File: src/rtl/fsm_self_test_seq_pkg.sv
// fsm_self_test_pkg: scenario codes, sequencer states and timing constants for the self-test sequencer
package fsm_self_test_pkg;
  localparam int NUM_SCENARIOS = 9;
  localparam int DWELL_10US = 1000;
  typedef enum logic [7:0] {
    SC_IDLE,
    SC_FG_WAIT_OPTO,
    SC_FG_WAIT_OPEN,
    SC_WAIT_PHASE_FRONT,
    SC_WAIT_PHASE_DELAY,
    SC_TRIGGER_PROLONG,
    SC_DETECTOR_BUSY,
    SC_DETECTOR_WAIT,
    SC_DETECTOR_FINISHED
  } scenario_t;
  typedef enum logic [1:0] {IDLE, RUN, PAUSE, DONE} seq_state_t;
endpackage

File: src/rtl/fsm_self_test_seq_dwell_counter.sv
// dwell_counter: loadable down-counter with enable and zero flag
module dwell_counter #(
  parameter int DWELL_W = 24
) (
  input  logic               clock,
  input  logic               reset,
  input  logic               load,
  input  logic               en,
  input  logic [DWELL_W-1:0] value,
  output logic               zero
);
  logic [DWELL_W-1:0] cnt;
  assign zero = cnt == '0;
  always_ff @(posedge clock) begin
    if (reset) cnt <= '0;
    else if (load) cnt <= value;
    else if (en && !zero) cnt <= cnt - DWELL_W'(1);
  end
endmodule

File: src/rtl/fsm_self_test_seq.sv
// fsm_self_test_seq: steps a scenario code through first..last, holding each code for a programmable dwell
module fsm_self_test_seq
  import fsm_self_test_pkg::*;
#(
  parameter int NUM_STATES = NUM_SCENARIOS,
  parameter int STATE_W    = 8,
  parameter int DWELL_W    = 24,
  parameter int PASS_W     = 16
) (
  input  logic               clock,
  input  logic               reset,
  input  logic               start,
  input  logic               stop,
  input  logic               hold,
  input  logic               mode_loop,
  input  logic [STATE_W-1:0] first_state,
  input  logic [STATE_W-1:0] last_state,
  input  logic [DWELL_W-1:0] dwell_cycles,
  output logic [STATE_W-1:0] scenario_state,
  output logic               step_strobe,
  output logic               busy,
  output logic               done,
  output logic               cfg_error,
  output logic [PASS_W-1:0]  pass_count
);
  seq_state_t state;
  logic [STATE_W-1:0] first_q, last_q;
  logic [DWELL_W-1:0] dwell_q, dwell_in, load_val;
  logic valid, accept, active, below, reload, zero;
  always_comb begin
    dwell_in = dwell_cycles == '0 ? DWELL_W'(1) : dwell_cycles;
    valid = first_state <= last_state && last_state < STATE_W'(NUM_STATES);
    accept = state == IDLE && start && !stop && valid;
    active = (state == RUN || state == PAUSE) && !stop && !hold;
    below = scenario_state < last_q;
    reload = active && zero && (below || mode_loop);
    load_val = (accept ? dwell_in : dwell_q) - DWELL_W'(1);
  end
  dwell_counter #(.DWELL_W(DWELL_W)) u_dwell (
    .clock (clock),
    .reset (reset),
    .load  (accept || reload),
    .en    (active),
    .value (load_val),
    .zero  (zero)
  );
  // leaving PAUSE processes the release cycle, so dwell stretches by exactly the hold length
  always_ff @(posedge clock) begin
    if (reset) begin
      state <= IDLE;
      scenario_state <= STATE_W'(SC_IDLE);
      step_strobe <= 1'b0;
      busy <= 1'b0;
      done <= 1'b0;
      cfg_error <= 1'b0;
      pass_count <= '0;
      first_q <= '0;
      last_q <= '0;
      dwell_q <= '0;
    end else begin
      step_strobe <= 1'b0;
      done <= 1'b0;
      case (state)
        IDLE: if (start && !stop) begin
          if (valid) begin
            state <= RUN;
            first_q <= first_state;
            last_q <= last_state;
            dwell_q <= dwell_in;
            scenario_state <= first_state;
            step_strobe <= 1'b1;
            busy <= 1'b1;
            pass_count <= '0;
            cfg_error <= 1'b0;
          end else cfg_error <= 1'b1;
        end
        RUN, PAUSE: if (stop) begin
          state <= IDLE;
          scenario_state <= '0;
          busy <= 1'b0;
        end else if (hold) state <= PAUSE;
        else begin
          state <= RUN;
          if (zero && below) begin
            scenario_state <= scenario_state + STATE_W'(1);
            step_strobe <= 1'b1;
          end else if (zero) begin
            pass_count <= &pass_count ? pass_count : pass_count + PASS_W'(1);
            if (mode_loop) begin
              scenario_state <= first_q;
              step_strobe <= 1'b1;
            end else begin
              state <= DONE;
              busy <= 1'b0;
              done <= 1'b1;
            end
          end
        end
        default: begin
          state <= IDLE;
          if (stop) scenario_state <= '0;
        end
      endcase
    end
  end
endmodule
File: config.mk
export PLATFORM = ihp-sg13g2
export DESIGN_NAME = fsm_self_test_seq
export DESIGN_NICKNAME = d
export VERILOG_FILES = /design/src/rtl/fsm_self_test_seq_pkg.sv /design/src/rtl/fsm_self_test_seq_dwell_counter.sv /design/src/rtl/fsm_self_test_seq.sv
export SDC_FILE = /design/constraint.sdc
export NUM_CORES = 1
export LEC_CHECK = 0
export ABC_AREA = 1
export ABC_CLOCK_PERIOD_IN_PS = 3500
export BUFFER_PORTS_ARGS = -buffer_cell sg13g2_buf_1
export CAP_MARGIN = 0
export CORE_ASPECT_RATIO = 0.6
export CORE_UTILIZATION = 55
export CTS_CLUSTER_DIAMETER = 40
export DETAILED_ROUTE_END_ITERATION = 10
export PLACE_DENSITY = 0.78
export SLEW_MARGIN = 0
export SYNTH_ARGS = -nofsm -noshare
export SYNTH_HDL_FRONTEND = slang
export SYNTH_SLANG_ARGS = --single-unit
File: constraint.sdc
create_clock -name clock -period 3.5 [get_ports clock]
set_input_delay 0.7 -clock clock [delete_from_list [all_inputs] [get_ports clock]]
set_output_delay 0.7 -clock clock [all_outputs]
set_load 0.02 [all_outputs]
==> results.tsv, run 1 <==
stage	metric	value	unit
worst_setup_path	peak fanout along the critical path	7	
worst_setup_path	startpoint class of the critical path	input port	
finish	area grow syn2layout	22.3	%
power_and_ir_drop	Internal Power	2180	µW
worst_setup_path	CP endpoint kind	flop	
worst_setup_path	worst reg2reg path endpoint	u_dwell.cnt[23]	
logic_synthesis	sequential area share after synthesis	46.1	%
sta	final setup TNS	0	ns
drt	vias	5285	
finish	share of layout cells above drive strength 1	7.44	%
worst_setup_path	slowest stage delay, CP	0.24	ns
grt	GRT Resource Usage Total	9.63	%
power_and_ir_drop	Switch Pwr	405	µW
floorplanning	Placeable Area	17700	µm²
sta	crit path time final	3.38	ns
worst_setup_path	r2r startpoint	scenario_state[1]	
power_and_ir_drop	clock share of power	39.0	%
drt	DRC viols	0	
run	maxcap violations	0	
finish	fill count	908	
drt	iteration-0 DRC count of the detailed router	372	
floorplanning	die height	139	µm
logic_synthesis	Synth Flop Type	dfrbpq_1	
clocking	# hold bufs at CTS	0	
finish	Layout Utilization	69.1	%
min_path	Worst Hold Depth	1	
drt	DRT Metal2 WL	9.88	mm
grt	largest net degree at the start of global routing	17	
clocking	H-tree levels	4	
floorplanning	DIE AREA	29100	µm²
power_and_ir_drop	Lkg Pwr	0.397	µW
floorplanning	row count	27	
drt	Metal4 wire length	766	µm
power_and_ir_drop	PwrDens	212	nW/µm²
logic_synthesis	FF+latch count, synth	94	
logic_synthesis	Mapped Area	9990	µm²
logic_synthesis	count leader, synth	inv_1	
sta	final hold vios	0	
clocking	Clock Latency Late Sink	0.30	ns
drt	Metal3 Wirelength	9.47	mm
clocking	CTS tree	done	
finish	Nets	1000	
power_and_ir_drop	Combinational Power Share	4.5	%
finish	n_diodes	0	
clocking	Sink Count	94	
sta	RSZ-0062 raised after global routing	yes	
grt	vias in the first global route	5402	
worst_setup_path	Register-to-Register Setup Slack	0.19	ns
sta	Slew headroom	76.2	%
logic_synthesis	synth warn	1	
power_and_ir_drop	VDD IR max	0.00927	V
grt	global route overflow	0	
logic_synthesis	Unique masters post-synth	33	
floorplanning	IO Pins	74	
min_path	HP Class	flop to flop	
sta	Worst-Margin Slew	0.596	ns
logic_synthesis	largest cells by area after synthesis	dfrbpq_1 46%, nand2_1 7.3%, a21oi_1 6.9%	
drt	wire length per cell	21.1	µm
worst_setup_path	crit path DAT	3.55	ns
power_and_ir_drop	switch share	15.6	%
placed_design	DP Wirelength	16.1	mm
clocking	CTS clk-pin slew, worst paths	0.03	ns
clocking	clk buf depth	2	
min_path	WHS Endpoint	first_q[7]	
drt	DRT Pass-1 Iters	5	
min_path	hold_sp	first_q[7]	
logic_synthesis	Synth top area share	46.1	%
clocking	root buffer cell	buf_8	
outcome	status	finished with violations	
grt	antenna violations before repair	0	
sta	max-fanout violation count	1	
sta	Worst Skew	0.00539	ns
floorplanning	die width	209	µm
grt	first-pass GRT wire length	33.0	mm
worst_setup_path	crit path from	first_state[2]	
drt	final WL	20.1	mm
sta	Tcrit/Tclk final	96.5	%
drt	final antenna-violating net count	0	
sta	Finish-stage setup viols	0	
placed_design	RD Place Congestion	0.506	
drt	vias per cell	5.54	
sta	fmax	296	MHz
clocking	Num CTS Buffers	17	
logic_synthesis	Synth area leader	dfrbpq_1	
logic_synthesis	synth cell count leaders	107 x inv_1, 101 x nand2_1, 94 x dfrbpq_1, 88 x nor2_1, 76 x a21oi_1	
floorplanning	initial core utilization	56.5	%
floorplanning	Tapcells	0	
power_and_ir_drop	Seq pwr share	56.5	%
worst_setup_path	worst path required time	3.67	ns
outcome	failing checks	max-fanout violations	
worst_setup_path	CP Class	input port to flop	
sta	Slew Viols, Final	0	
placed_design	I/O Buffers	73	
worst_setup_path	worst r2r path cells	28	
logic_synthesis	syn_area_per_cell	13.5	µm²
worst_setup_path	Slowest cell on crit path	nand4_1	
worst_setup_path	Top cell by count, worst path	nand2_1	
logic_synthesis	Synth Instances	739	
==> registers in the layout, indices dropped and copies added (netlist names) <==
name            count
dwell_q            24
u_dwell.cnt        24
pass_count         16
first_q             8
last_q              8
scenario_state      8
state               2
busy                1
cfg_error           1
done                1
step_strobe         1
==> cell type report <==
cell class                 count  area, µm²  area share (%)
multi-input combinational    495       4480            36.7
clock inverter                 2       10.9          0.0891
timing repair buffer         132       1000            8.19
sequential                    94       4600            37.7
tie                           94        682            5.59
inverter                     120        684            5.60
clock buffer                  17        749            6.14
==> repair_timing <==
item,in CTS,in global routing
setup endpoints to repair,0,6
gates resized for setup,0,13
setup buffers,0,12
==> layer usage <==
layer	track usage, %	part of all wire, %
Metal2	23.1	49
Metal4	0	3.8
Metal3	16.2	47
Metal5	0	0.045
==> layout by cell type, fill, tap and decap left out, types with 2 or more instances in the layout <==
master / netlist / layout
a21oi_1: 76 / 76
mux2_1: 7 / 7
inv_2: 12 / 14
xor2_1: 3 / 3
nand2b_1: 5 / 5
xnor2_1: 5 / 5
o21ai_1: 68 / 68
a21o_1: 3 / 3
a221oi_1: 6 / 6
nor2_1: 88 / 86
buf_8: 1 / 3
buf_2: 1 / 5
a22oi_1: 11 / 11
nor3_1: 21 / 21
dfrbpq_1: 94 / 94
nor3_2: 6 / 6
nor4_1: 7 / 7
nand3b_1: 4 / 4
inv_1: 107 / 107
buf_16: 0 / 16
and3_1: 2 / 2
nor2b_1: 14 / 14
nand2_1: 101 / 97
nand4_1: 13 / 13
buf_1: 26 / 125
tiehi: 1 / 94
nor2_2: 10 / 12
and2_1: 9 / 9
or2_1: 3 / 3
nand3_1: 23 / 23
nand2_2: 9 / 13
==> how the worst max path moves through the flow <==
stage | endpoint | cells after the start
2_1_floorplan | u_dwell.cnt[23] | 26
3_3_place_gp | u_dwell.cnt[23] | 28
3_5_place_dp | u_dwell.cnt[23] | 28
4_1_cts | u_dwell.cnt[23] | 28
5_1_grt | u_dwell.cnt[23] | 32
6_report | u_dwell.cnt[23] | 30
==> cells by family (layout without fill, tap and decap cells) <==
group	count (synthesis)	count (layout)	share of synthesized area (%)
DFF	94	94	46.1
and+or+nand+nor	315	315	26.5
other	1	94	0.0727
buffers and inverters	149	271	9.17
AOI/OAI and AO/OA	165	165	15.7
muxes	7	7	1.27
xor gates and xnor gates	8	8	1.16
==> power groups by stage <==
stage          combinational [µW]  clock, µW  sequential (µW)
4_1_cts                       107       1020             1460
5_1_grt                       131       1060             1460
2_1_floorplan                68.2          0             1480
3_5_place_dp                  107          0             1480
6_report                      116       1010             1460
3_3_place_gp                  103          0             1470
==> critical path, delay by kind of cell <==
kind	cells	cell delay [ns]
AND/OR/NAND/NOR	21	2.10
AO/OA/AOI/OAI	3	0.23
buffers and inverters	6	0.52
==> stage by stage <==
| step | setup slack (ns) | total power [µW] | cell area [µm²] | std cells | hold WS (ns) |
|---|---|---|---|---|---|
| after floorplan | 0.190 | 1540 | 10700 | 832 | 0.256 |
| after global placement | 0.0584 | 1580 | 11300 | 924 | 0.266 |
| after detailed placement | -0.135 | 1580 | 11300 | 924 | 0.268 |
| after CTS | 0.158 | 2590 | 12100 | 943 | 0.278 |
| after global routing | -0.116 | 2660 | 12200 | 954 | 0.282 |
| final | 0.122 | 2590 | 12200 | 954 | 0.276 |
(Power assumes the default switching activity.)
==> run 2, diff against run 1 <==
--- a/config.mk
+++ b/config.mk
@@ -13,7 +13,7 @@
 export CORE_UTILIZATION = 55
 export CTS_CLUSTER_DIAMETER = 40
 export DETAILED_ROUTE_END_ITERATION = 10
-export PLACE_DENSITY = 0.78
+export PLACE_DENSITY = 0.81
 export SLEW_MARGIN = 0
 export SYNTH_ARGS = -nofsm -noshare
 export SYNTH_HDL_FRONTEND = slang
==> run 2 against run 1 <==
  * The flow still finishes with violations (max-fanout violations)
  * Total power shrank 0.12%
  * Highest routed layer is now Metal4
  * Critical path depth is the same
  * Clock skew grew 0.0051 ns
  * Die area is the same
  * Maximum frequency shrank 0.20%
  * Largest power group unchanged
==> results.tsv, run 2 (synthesis results as in run 1) <==
stage	metric	value	unit
sta	Slew headroom	71.2	%
floorplanning	die height	139	µm
worst_setup_path	CP Class	input port to flop	
drt	vias	5147	
finish	n_diodes	0	
worst_setup_path	slowest stage delay, CP	0.23	ns
clocking	clk buf depth	2	
sta	fmax	295	MHz
clocking	Sink Count	94	
power_and_ir_drop	total power	2580	µW
finish	area grow syn2layout	22.5	%
floorplanning	DIE AREA	29100	µm²
sta	final worst slack	0.115	ns
worst_setup_path	startpoint class of the critical path	input port	
sta	Finish-stage setup viols	0	
sta	max-fanout violation count	1	
min_path	HP Class	flop to flop	
finish	most common cell after layout, fill and taps aside	buf_1	
clocking	# hold bufs at CTS	0	
grt	global route hottest layer	Metal2	
placed_design	DP Wirelength	15.2	mm
sta	Worst-Margin Slew	0.723	ns
grt	GRT Resource Usage Total	9.10	%
power_and_ir_drop	Lkg Pwr	0.401	µW
grt	GRT Metal4 Usage	0	%
worst_setup_path	Slowest cell on crit path	nand4_1	
finish	share of layout cells above drive strength 1	7.65	%
floorplanning	row count	27	
finish	fill count	888	
grt	first-pass GRT wire length	31.4	mm
drt	vias per cell	5.40	
floorplanning	IO Pins	74	
sta	Worst Skew	0.0105	ns
finish	Layout Utilization	69.2	%
worst_setup_path	worst path required time	3.67	ns
power_and_ir_drop	PwrDens	211	nW/µm²
outcome	failing checks	max-fanout violations	
worst_setup_path	peak fanout along the critical path	5	
clocking	H-tree levels	4	
outcome	status	finished with violations	
placed_design	area post-placement	11300	µm²
run	maxcap violations	0	
sta	Slew Viols, Final	0	
drt	final antenna-violating net count	0	
floorplanning	die width	209	µm
placed_design	RD Place Congestion	0.506	
grt	Metal2 Use GR	20.6	%
finish	area of the multi-input gates	4510	µm²
floorplanning	initial core utilization	56.5	%
finish	Final Cell Area	12200	µm²
clocking	Num CTS Buffers	17	
finish	Sequential Area	4600	µm²
clocking	CTS tree	done	
floorplanning	Placeable Area	17700	µm²
sta	crit path time final	3.39	ns
grt	antenna violations before repair	0	
sta	final setup TNS	0	ns
grt	vias in the first global route	5300	
worst_setup_path	crit path DAT	3.56	ns
worst_setup_path	CP endpoint kind	flop	
placed_design	DP Worst Slack	-0.0579	ns
sta	Tcrit/Tclk final	96.7	%
clocking	root buffer cell	buf_8	
drt	DRT Pass-1 Iters	4	
grt	Metal3 usage	16.2	%
worst_setup_path	Top cell by count, worst path	nand2_1	
clocking	Clock Latency Late Sink	0.30	ns
clocking	CTS clk-pin slew, worst paths	0.03	ns
finish	Largest regs	dwell_q (24), u_dwell.cnt (24), pass_count (16)	
grt	global route overflow	0	
placed_design	I/O Buffers	73	
power_and_ir_drop	VDD IR max	0.00539	V
finish	Nets	1000	
finish	most frequent cells in the layout	125 x buf_1, 109 x inv_1, 98 x nand2_1	
drt	final WL	19.5	mm
grt	largest net degree at the start of global routing	17	
sta	final hold vios	0	
drt	DRC viols	0	
drt	wire length per cell	20.5	µm
worst_setup_path	Register-to-Register Setup Slack	0.21	ns
drt	iteration-0 DRC count of the detailed router	379	
floorplanning	Tapcells	0	
-- run 2: cell types whose count changed in the layout (fill, tap and decap cells not counted) --
cell | before | now
nand2_1 | 97 | 98
nand2_2 | 13 | 12
a21oi_2 | 1 | 6
inv_1 | 107 | 109
a21oi_1 | 76 | 71
inv_2 | 14 | 12
-- run 2: where the power goes --
group	switching (µW)	total (µW)	internal (µW)
registers	2.08	1460	1460
clock network	324	1010	685
logic	76.5	114	37.1
total	402	2580	2180
-- run 2: final cells by class --
| cell class | instances | area share [%] |
|---|---|---|
| Sequential cell | 94 | 37.6 |
| Inverter | 120 | 5.56 |
| Clock inverter | 2 | 0.0890 |
| Clock buffer | 17 | 6.13 |
| Timing Repair Buffer | 132 | 8.17 |
| Multi-Input combinational cell | 495 | 36.8 |
| Tie cell | 94 | 5.58 |
-- run 2: metrics by stage --
stage	std cells	hold slack, ns
after global placement	926	0.268
after detailed placement	926	0.274
final	954	0.277
after floorplan	832	0.256
after CTS	945	0.282
after global routing	954	0.291
-- run 2: what timing repair did --
action,4_1_cts,5_1_grt
gates resized for setup,0,17
setup buffers,0,9
endpoints found under the setup margin,0,5
-- run 2: critical path, delay by kind of cell --
kind / cells / cell delay [ns]
compound gates: 3 / 0.15
buf+inv: 5 / 0.41
simple gates: 22 / 2.30
-- run 2: metal layers --
metal   part of all wire, %  wire length (µm)  vias to the layer above
Metal5                    0                 0                        -
Metal1                    -                 -                     2805
Metal2                   48              9310                     2233
Metal3                   50              9670                      109
Metal4                  2.7               529                        0
-- run 2: worst paths after layout --
check | from | cells after the start | to
worst max-delay path | first_state[3] | 30 | u_dwell.cnt[23]
worst min-delay path | first_q[4] | 1 | first_q[4]
worst max register to register | scenario_state[1] | 29 | u_dwell.cnt[23]
worst min register to register | first_q[4] | 1 | first_q[4]
==> run 3, diff against run 2 <==
--- a/config.mk
+++ b/config.mk
@@ -9,9 +9,10 @@
 export ABC_CLOCK_PERIOD_IN_PS = 3500
 export BUFFER_PORTS_ARGS = -buffer_cell sg13g2_buf_1
 export CAP_MARGIN = 0
-export CORE_ASPECT_RATIO = 0.6
+export CORE_ASPECT_RATIO = 0.5
 export CORE_UTILIZATION = 55
 export CTS_CLUSTER_DIAMETER = 40
+export CTS_CLUSTER_SIZE = 5
 export DETAILED_ROUTE_END_ITERATION = 10
 export PLACE_DENSITY = 0.81
 export SLEW_MARGIN = 0
==> run 3 against run 2 <==
  * Cell area is 0.56% higher
  * The flow still finishes with violations (max-fanout violations)
  * Flip-flop and latch count stayed put
  * Sequential power about the same
  * First-iteration DRC count increased by 9.2%
  * Largest power group unchanged
  * Largest cell class unchanged
  * Total power grew 0.30%
  * Maximum frequency grew 1.8%
  * Die area up 0.90%
  * Setup slack gained 0.061 ns
==> results.tsv, run 3 (synthesis results as in run 1) <==
stage	metric	value	unit
sta	Worst Skew	0.00754	ns
sta	Final Hold Slack	0.278	ns
finish	Layout Utilization	71.3	%
clocking	CTS clk-pin slew, worst paths	0.03	ns
power_and_ir_drop	total power	2590	µW
sta	max-fanout violation count	1	
finish	n_diodes	0	
drt	vias	5256	
drt	DRT Pass-1 Iters	5	
grt	vias in the first global route	5281	
sta	fmax	301	MHz
worst_setup_path	CP endpoint kind	flop	
clocking	CTS tree	done	
finish	share of layout cells above drive strength 1	8.24	%
outcome	status	finished with violations	
finish	most common cell after layout, fill and taps aside	buf_1	
finish	area of the multi-input gates	4500	µm²
finish	Largest regs	dwell_q (24), u_dwell.cnt (24), pass_count (16)	
sta	Slew Viols, Final	0	
floorplanning	Tapcells	0	
sta	final worst slack	0.176	ns
finish	area grow syn2layout	23.2	%
clocking	H-tree levels	4	
power_and_ir_drop	PwrDens	211	nW/µm²
grt	antenna violations before repair	0	
worst_setup_path	crit path from	first_state[2]	
clocking	Sink Count	94	
clocking	Clock Latency Late Sink	0.30	ns
power_and_ir_drop	VDD IR max	0.00500	V
worst_setup_path	peak fanout along the critical path	8	
finish	most frequent cells in the layout	124 x buf_1, 108 x inv_1, 97 x nand2_1	
drt	iteration-0 DRC count of the detailed router	414	
grt	largest net degree at the start of global routing	17	
drt	final WL	19.5	mm
worst_setup_path	slowest stage delay, CP	0.18	ns
sta	Tcrit/Tclk final	95.0	%
drt	Metal4 wire length	472	µm
worst_setup_path	worst reg2reg path endpoint	u_dwell.cnt[23]	
worst_setup_path	startpoint class of the critical path	input port	
clocking	Num CTS Buffers	17	
placed_design	I/O Buffers	73	
sta	final hold vios	0	
floorplanning	die height	130	µm
worst_setup_path	Register-to-Register Setup Slack	0.40	ns
min_path	HP Class	flop to flop	
clocking	root buffer cell	buf_8	
clocking	# hold bufs at CTS	0	
drt	DRT Metal2 WL	10.7	mm
sta	Finish-stage setup viols	0	
floorplanning	die width	226	µm
drt	final antenna-violating net count	0	
clocking	clk buf depth	2	
worst_setup_path	crit path DAT	3.49	ns
grt	global route overflow	0	
outcome	failing checks	max-fanout violations	
floorplanning	DIE AREA	29400	µm²
worst_setup_path	CP Class	input port to flop	
finish	Nets	1005	
sta	final setup TNS	0	ns
sta	crit path time final	3.32	ns
grt	first-pass GRT wire length	31.6	mm
worst_setup_path	worst path required time	3.67	ns
worst_setup_path	Top cell by count, worst path	nand2_1	
drt	vias per cell	5.48	
worst_setup_path	worst r2r path cells	29	
floorplanning	Placeable Area	17200	µm²
floorplanning	initial core utilization	57.9	%
floorplanning	row count	24	
placed_design	RD Place Congestion	0.495	
worst_setup_path	Worst setup endpoint	u_dwell.cnt[23]	
sta	Worst-Margin Slew	0.345	ns
drt	DRC viols	0	
finish	fill count	846	
floorplanning	IO Pins	74	
grt	GRT Resource Usage Total	8.93	%
worst_setup_path	r2r startpoint	scenario_state[1]	
placed_design	DP Worst Slack	-0.124	ns
drt	wire length per cell	20.4	µm
drt	Metal3 Wirelength	8.33	mm
placed_design	DP Wirelength	15.3	mm
worst_setup_path	Slowest cell on crit path	nand4_1	
power_and_ir_drop	Lkg Pwr	0.370	µW
run	maxcap violations	0	
finish	Sequential Area	4600	µm²
sta	Slew headroom	86.2	%
[run 3: stage by stage]
| stage | cell area [µm²] | std cells |
|---|---|---|
| after floorplan | 10700 | 832 |
| after global placement | 11300 | 923 |
| after detailed placement | 11300 | 923 |
| after CTS | 12100 | 942 |
| after global routing | 12300 | 959 |
| final | 12300 | 959 |
[run 3: where the power goes]
group | internal, µW | total, µW | switching (µW)
Sequential | 1460 | 1460 | 1.92
Clock | 685 | 1010 | 327
Combinational | 39.1 | 118 | 78.9
[run 3: how the worst min path moves through the flow]
| stage | from | end | cells after the start |
|---|---|---|---|
| finish | first_q[5] | first_q[5] | 1 |
| CTS | first_q[4] | first_q[4] | 1 |
| floorplan | first_q[7] | first_q[7] | 1 |
| global placement | first_q[7] | first_q[7] | 1 |
| detailed placement | first_q[4] | first_q[4] | 1 |
| global route | first_q[4] | first_q[4] | 1 |
[run 3: final cells by class]
cell class                      count  area share (%)
Sequential cell                    94            37.4
Clock buffer                       17            6.09
Clock inverter                      2          0.0885
Multi-Input combinational cell    495            36.6
Inverter                          120            5.55
Tie cell                           94            5.55
Timing Repair Buffer              137            8.72
[run 3: critical path, delay by kind of cell]
family	cells	cell delay, ns
buffers and inverters	8	0.68
AO/OA/AOI/OAI	3	0.24
AND/OR/NAND/NOR	21	1.88
[run 3: repair_timing]
item / 4_1_cts / 5_1_grt
resized for setup: 0 / 21
endpoints found under the setup margin: 0 / 6
setup buffers: 0 / 17
[run 3: routing by layer]
metal | GRT usage [%] | share of wire, %
Metal5 | 0 | 0.015
Metal4 | 0.0299 | 2.4
Metal3 | 14.3 | 43
Metal2 | 22.2 | 55
